`config.mk`:
```
export PLATFORM = ihp-sg13g2
export DESIGN_NAME = fetch_unit
export DESIGN_NICKNAME = d
export VERILOG_FILES = /design/src/rtl/fetch_unit_pkg.sv /design/src/rtl/fetch_unit_ret_stack.sv /design/src/rtl/fetch_unit.sv
export SDC_FILE = /design/constraint.sdc
export NUM_CORES = 1
export LEC_CHECK = 0
export BUFFER_PORTS_ARGS = -buffer_cell sg13g2_buf_2
export CAP_MARGIN = 15
export CORE_ASPECT_RATIO = 1.75
export CORE_UTILIZATION = 33
export CTS_CLUSTER_DIAMETER = 120
export DETAILED_ROUTE_END_ITERATION = 10
export GPL_TIMING_DRIVEN = 0
export RECOVER_POWER = 100
export SETUP_SLACK_MARGIN = 0.3
export SLEW_MARGIN = 0
export SYNTH_ARGS = -nofsm -noshare
export SYNTH_HDL_FRONTEND = slang
export SYNTH_SLANG_ARGS = --single-unit
```
`constraint.sdc`:
```
create_clock -name clk -period 1.09 [get_ports clk]
set_input_delay 0.0545 -clock clk [delete_from_list [all_inputs] [get_ports clk]]
set_output_delay 0.0545 -clock clk [all_outputs]
set_load 0.1 [all_outputs]
```
`src/rtl/fetch_unit_pkg.sv`:
```
// fetch_unit_pkg: shared control opcodes, jump condition codes and FSM state type for the fetch unit
package fetch_unit_pkg;
  typedef enum logic {S_FETCH, S_ISSUE} state_t;
  typedef enum logic [2:0] {CC_EQ, CC_NE, CC_CS, CC_CC, CC_MI, CC_PL, CC_VS, CC_AL} cond_t;
  localparam logic [4:0] OP_JMP  = 5'h1C;
  localparam logic [4:0] OP_BRXX = 5'h1D;
  localparam logic [4:0] OP_CALL = 5'h1E;
  localparam logic [4:0] OP_RET  = 5'h1F;
  // f is {N,C,V,Z}; any code outside the known set is not taken
  function automatic logic cond_taken(cond_t cc, logic [3:0] f);
    case (cc)
      CC_EQ:   return f[0];
      CC_NE:   return !f[0];
      CC_CS:   return f[2];
      CC_CC:   return !f[2];
      CC_MI:   return f[3];
      CC_PL:   return !f[3];
      CC_VS:   return f[1];
      CC_AL:   return 1'b1;
      default: return 1'b0;
    endcase
  endfunction
endpackage

```
`src/rtl/fetch_unit_ret_stack.sv`:
```
// ret_stack: return-address stack for CALL/RET; only built when FETCH_CALL_EN is defined
`ifdef FETCH_CALL_EN
module ret_stack #(
  parameter int DEPTH = 4
) (
  input  logic       clk,
  input  logic       reset_n,
  input  logic       push,
  input  logic       pop,
  input  logic [7:0] din,
  output logic [7:0] dout,
  output logic       full,
  output logic       empty
);
  localparam int PW = $clog2(DEPTH + 1);
  localparam int IW = $clog2(DEPTH);
  logic [7:0]    r_mem [DEPTH];
  logic [PW-1:0] r_ptr;
  logic [IW-1:0] w_top, w_wr;
  assign full  = r_ptr == PW'(DEPTH);
  assign empty = r_ptr == '0;
  assign w_top = IW'(r_ptr - 1'b1);
  assign w_wr  = full ? IW'(DEPTH - 1) : r_ptr[IW-1:0];
  assign dout  = empty ? '0 : r_mem[w_top];
  // a push on a full stack overwrites the top entry
  always_ff @(posedge clk)
    if (push) r_mem[w_wr] <= din;
  // pointer saturates at both ends
  always_ff @(posedge clk or negedge reset_n)
    if (!reset_n) r_ptr <= '0;
    else if (push && !full) r_ptr <= r_ptr + 1'b1;
    else if (pop && !empty) r_ptr <= r_ptr - 1'b1;
endmodule
`endif

```
`src/rtl/fetch_unit.sv`:
```
// fetch_unit: two-state fetch/issue FSM resolving JMP/BRXX in fetch; optional CALL/RET via FETCH_CALL_EN
module fetch_unit
  import fetch_unit_pkg::*;
#(
  parameter logic [7:0] RST_VECTOR = 8'h00,
  parameter int         RS_DEPTH   = 4
) (
  input  logic        clk,
  input  logic        reset_n,
  output logic [7:0]  addr,
  input  logic [15:0] data,
  input  logic [3:0]  flags,
  output logic [15:0] instr,
  output logic        instr_valid,
  input  logic        instr_ready,
  output logic [7:0]  pc_out
);
  state_t      r_state;
  logic [7:0]  r_pc, r_pc_out;
  logic [15:0] r_ir;
  logic        r_valid;
  logic [4:0]  w_op;
  logic [7:0]  w_imm, w_pc_inc, w_ret_pc, w_next_pc;
  logic        w_jmp, w_br, w_call, w_ret, w_consume;
  assign w_op     = data[15:11];
  assign w_imm    = data[7:0];
  assign w_pc_inc = r_pc + 8'd1;
  assign w_jmp    = w_op == OP_JMP;
  assign w_br     = w_op == OP_BRXX;
`ifdef FETCH_CALL_EN
  logic [7:0] w_rs_dout;
  logic       w_rs_empty, w_rs_full_unused;
  assign w_call = w_op == OP_CALL;
  assign w_ret  = w_op == OP_RET;
  ret_stack #(.DEPTH(RS_DEPTH)) u_ret_stack (
    .clk(clk),
    .reset_n(reset_n),
    .push(r_state == S_FETCH && w_call),
    .pop(r_state == S_FETCH && w_ret),
    .din(w_pc_inc),
    .dout(w_rs_dout),
    .full(w_rs_full_unused),
    .empty(w_rs_empty)
  );
  assign w_ret_pc = w_rs_empty ? RST_VECTOR : w_rs_dout;
`else
  logic w_unused_depth;
  assign w_unused_depth = RS_DEPTH > 0;
  assign w_call   = 1'b0;
  assign w_ret    = 1'b0;
  assign w_ret_pc = RST_VECTOR;
`endif
  assign w_consume = w_jmp || w_br || w_call || w_ret;
  // next fetch address; control-flow words are resolved here and never issued
  always_comb
    w_next_pc = (w_jmp || w_call) ? w_imm :
                w_ret ? w_ret_pc :
                (w_br && cond_taken(cond_t'(data[10:8]), flags)) ? w_imm : w_pc_inc;
  // fetch/issue FSM with registered instruction, address and valid
  always_ff @(posedge clk or negedge reset_n)
    if (!reset_n) begin
      r_state  <= S_FETCH;
      r_pc     <= RST_VECTOR;
      r_ir     <= '0;
      r_pc_out <= '0;
      r_valid  <= 1'b0;
    end else if (r_state == S_FETCH) begin
      r_pc <= w_next_pc;
      if (!w_consume) begin
        r_ir     <= data;
        r_pc_out <= r_pc;
        r_valid  <= 1'b1;
        r_state  <= S_ISSUE;
      end
    end else if (instr_ready) begin
      r_valid <= 1'b0;
      r_state <= S_FETCH;
    end
  assign addr        = r_pc;
  assign instr       = r_ir;
  assign instr_valid = r_valid;
  assign pc_out      = r_pc_out;
endmodule

```
==> results.toml <==
[critical_path]
cp-end-kind = "flop"
crit_buf_inv = 3
crit_family = "simple AND/OR/NAND/NOR gates"
cp_max_fo = 3
worst_r2r_startpoint = "addr[0]"
crit_arrival_ps = 1210
r2r_cells = 8
crit_path_end = "addr[5]"
max_stage_delay_ps = 190
required_ps = 1180
path_cells = "buf_8 -> and4_2 -> buf_1 -> nand3_1 -> buf_1 -> nor2_2 -> mux2_1 -> a221oi_1"
cp_num_cells = 8
path_class = "reg -> reg"
worst_path_most_repeated_cell = "buf_1"
reg2reg_to = "addr[5]"
slowest_stage = "dfrbpq_2"
r2r_slack_ps = -30
cp-start-kind = "flop"
cp-startpoint = "addr[0]"

[cells_and_area]
final_cell_mix = "buf_1, buf_2, dfrbpq_1"
antenna_cells = 0
areaGrowthSynthToFinish_pct = 43.9
layout.nets = 304
drive_gt1_share_pct = 29.7
instances_no_fill = 286
final_common_cell = "buf_1"
fillers = 568

[global_routing]
grt_pass1_wl_um = 12300
grt_max_degree = 9
grt_pass1_vias = 1688
track_usage_pct = 6.40
overflow = 0
antenna_found_initial = 0

[timing]
rsz0062_at_grt = "true"
period_needed_ps = 1120
worstMarginPinSlew_ps = 431
finalCritPeriodShare_pct = 103
max_freq_ghz = 0.892
setup-violations-final = 3
fin_ws_ps = -31.4
finalHoldViolations = 0
skew_ps = 8.76
relSlewSlack_pct = 82.8
drv_fanout = 0
slew_viol_final = 0

[detailed_routing]
wl_per_cell_um = 29.6
drtIter0Drc = 185
drtAntennaViolNets = 0
viasPerCell = 6.09
num_vias = 1741
drtPass1Iterations = 4
wl_metal3_um = 2900
wl_um = 8470
wl_metal2_um = 4760
wl_metal4_um = 811
drc = 0

[power]
p_seq_share_pct = 44.3
power_frac_comb_pct = 43.0
powerDensity_nw_per_um2 = 1100
p_leak_nw = 343
peakVddDrop_mv = 9.58
intPower_mw = 3.06
power_frac_clock_pct = 12.7
p_sw_share_pct = 41.0
p_sw_mw = 2.12

[clocking]
cts_buffers = 9
cts_sinks = 34
cts_buffer_depth = 2
cts_tree = "built"
clock_latency_ps = 230
clkTransAtPathRegs_ps = 40
cts-root-buf = "buf_4"
htree_levels = 3

[die]
die_h_um = 167
initial_core_util_pct = 33.9
ios = 56
rows = 34
die-area_sq_um = 18400
nWellTaps = 0
die_w_um = 110
core_sq_um = 9620

[place]
placement.io_buffers = 55
dp_hpwl_um = 6270
dp.cells = 247
pre_cts_ws_ps = -215
globalplace.congestion = 0.497

[min_path]
hp-class = "in -> reg"

[synth]
netlist_area_sq_um = 3260
syn_nets = 199
netlist_instances = 176
yosys_warnings = 1
synth-main-ff-cell = "dfrbpq_1"
ys_types = 27
avgSynthCellArea_sq_um = 18.5
yosys_register_bits = 34
synth-seq-area-share_pct = 51.0

[status]
violations = "negative setup slack"
status = "complete, but fails checks"

[run]
maxCapViolCount = 0
## flip-flops by register name (all words and copies together) (netlist names)
| signal | flops |
|---|---|
| r_state | 1 |
| addr | 8 |
| instr_valid | 1 |
| instr | 16 |
| pc_out | 8 |
## cells in the mapped netlist, drive strengths merged (3+ instances only)
| cell | n | area share, % |
|---|---|---|
| mux2 | 29 | 16 |
| inv | 16 | 2.8 |
| and4 | 3 | 1.3 |
| or3 | 9 | 3.7 |
| nand2 | 8 | 1.8 |
| nor2 | 14 | 3.2 |
| a221oi | 7 | 3.1 |
| o21ai | 16 | 4.4 |
| a21oi | 10 | 2.8 |
| nor3 | 7 | 1.9 |
| buf | 11 | 3.8 |
| dfrbpq | 34 | 51 |
## cells by family (layout without fill, tap and decap cells)
kind of cell	after synthesis	in the layout	synth area share, %
simple gates	51	51	15.1
xor+xnor	1	1	0.445
flops	34	34	51.0
compound gates	34	34	10.7
mux	29	29	16.1
buf+inv	27	137	6.67
## timing repair
action / in CTS / in global routing
hold buffers: 3 / 1
gates resized for setup: 33 / 32
endpoints found under the setup margin: 47 / 34
pin swaps: 4 / 7
endpoints found under the hold margin: 4 / 1
setup buffers: 9 / 10
## routing by layer
metal	GRT usage, %	vias up	share of wire, %
Metal4	0.309	0	9.6
Metal5	0	-	0
Metal1	-	868	-
Metal3	7.64	80	34
Metal2	19.2	793	56
## worst register-to-register path: stages, from the launching register on
cell      delay [ps]
dfrbpq_2         190
buf_8             70
and4_2           170
buf_1             80
nand3_1          150
buf_1            130
nor2_2            50
mux2_1           100
a221oi_1          40
## layout make-up
| class | count | area [sq um] | area share [%] |
|---|---|---|---|
| Buffer | 11 | 194 | 4.13 |
| Clock buffer | 10 | 138 | 2.94 |
| Clock inverter | 6 | 32.7 | 0.696 |
| Inverter | 16 | 92.5 | 1.97 |
| Multi-Input combinational cell | 115 | 1440 | 30.6 |
| Sequential cell | 34 | 1670 | 35.6 |
| Timing Repair Buffer | 94 | 1130 | 24.0 |
## power groups by stage
stage / Clock (mW) / Combinational [mW] / Sequential (mW)
final: 0.655 / 2.23 / 2.30
after global routing: 0.732 / 2.33 / 2.33
after CTS: 0.676 / 2.20 / 2.30
after detailed placement: 0 / 2.07 / 2.31
after global placement: 0 / 2.02 / 2.31
after floorplan: 0 / 0.417 / 3.49
## worst min-delay path by stage
stage                     slack (ps)  cells past startpoint  endpoint         from
after floorplan                  130                      1   r_state  instr_ready
after global placement           200                      2   r_state  instr_ready
after detailed placement         210                      2   r_state  instr_ready
after CTS                          9                      2  instr[0]      data[0]
after global routing               7                      2  instr[0]      data[0]
final                             30                      2  instr[0]      data[0]
## metrics by stage
step                TNS, ps  power [mW]  hold slack [ps]  utilization (%)  area, sq um
floorplan              -200        3.91              127                -         3280
global placement      -53.6        4.33              204             39.3         3780
detailed placement    -2480        4.38              207             40.5         3900
CTS                       0        5.18             9.16             45.5         4380
global route           -314        5.39             6.55             48.8         4700
finish                -84.0        5.18             33.8             48.8         4700
(Power assumes the default switching activity.)
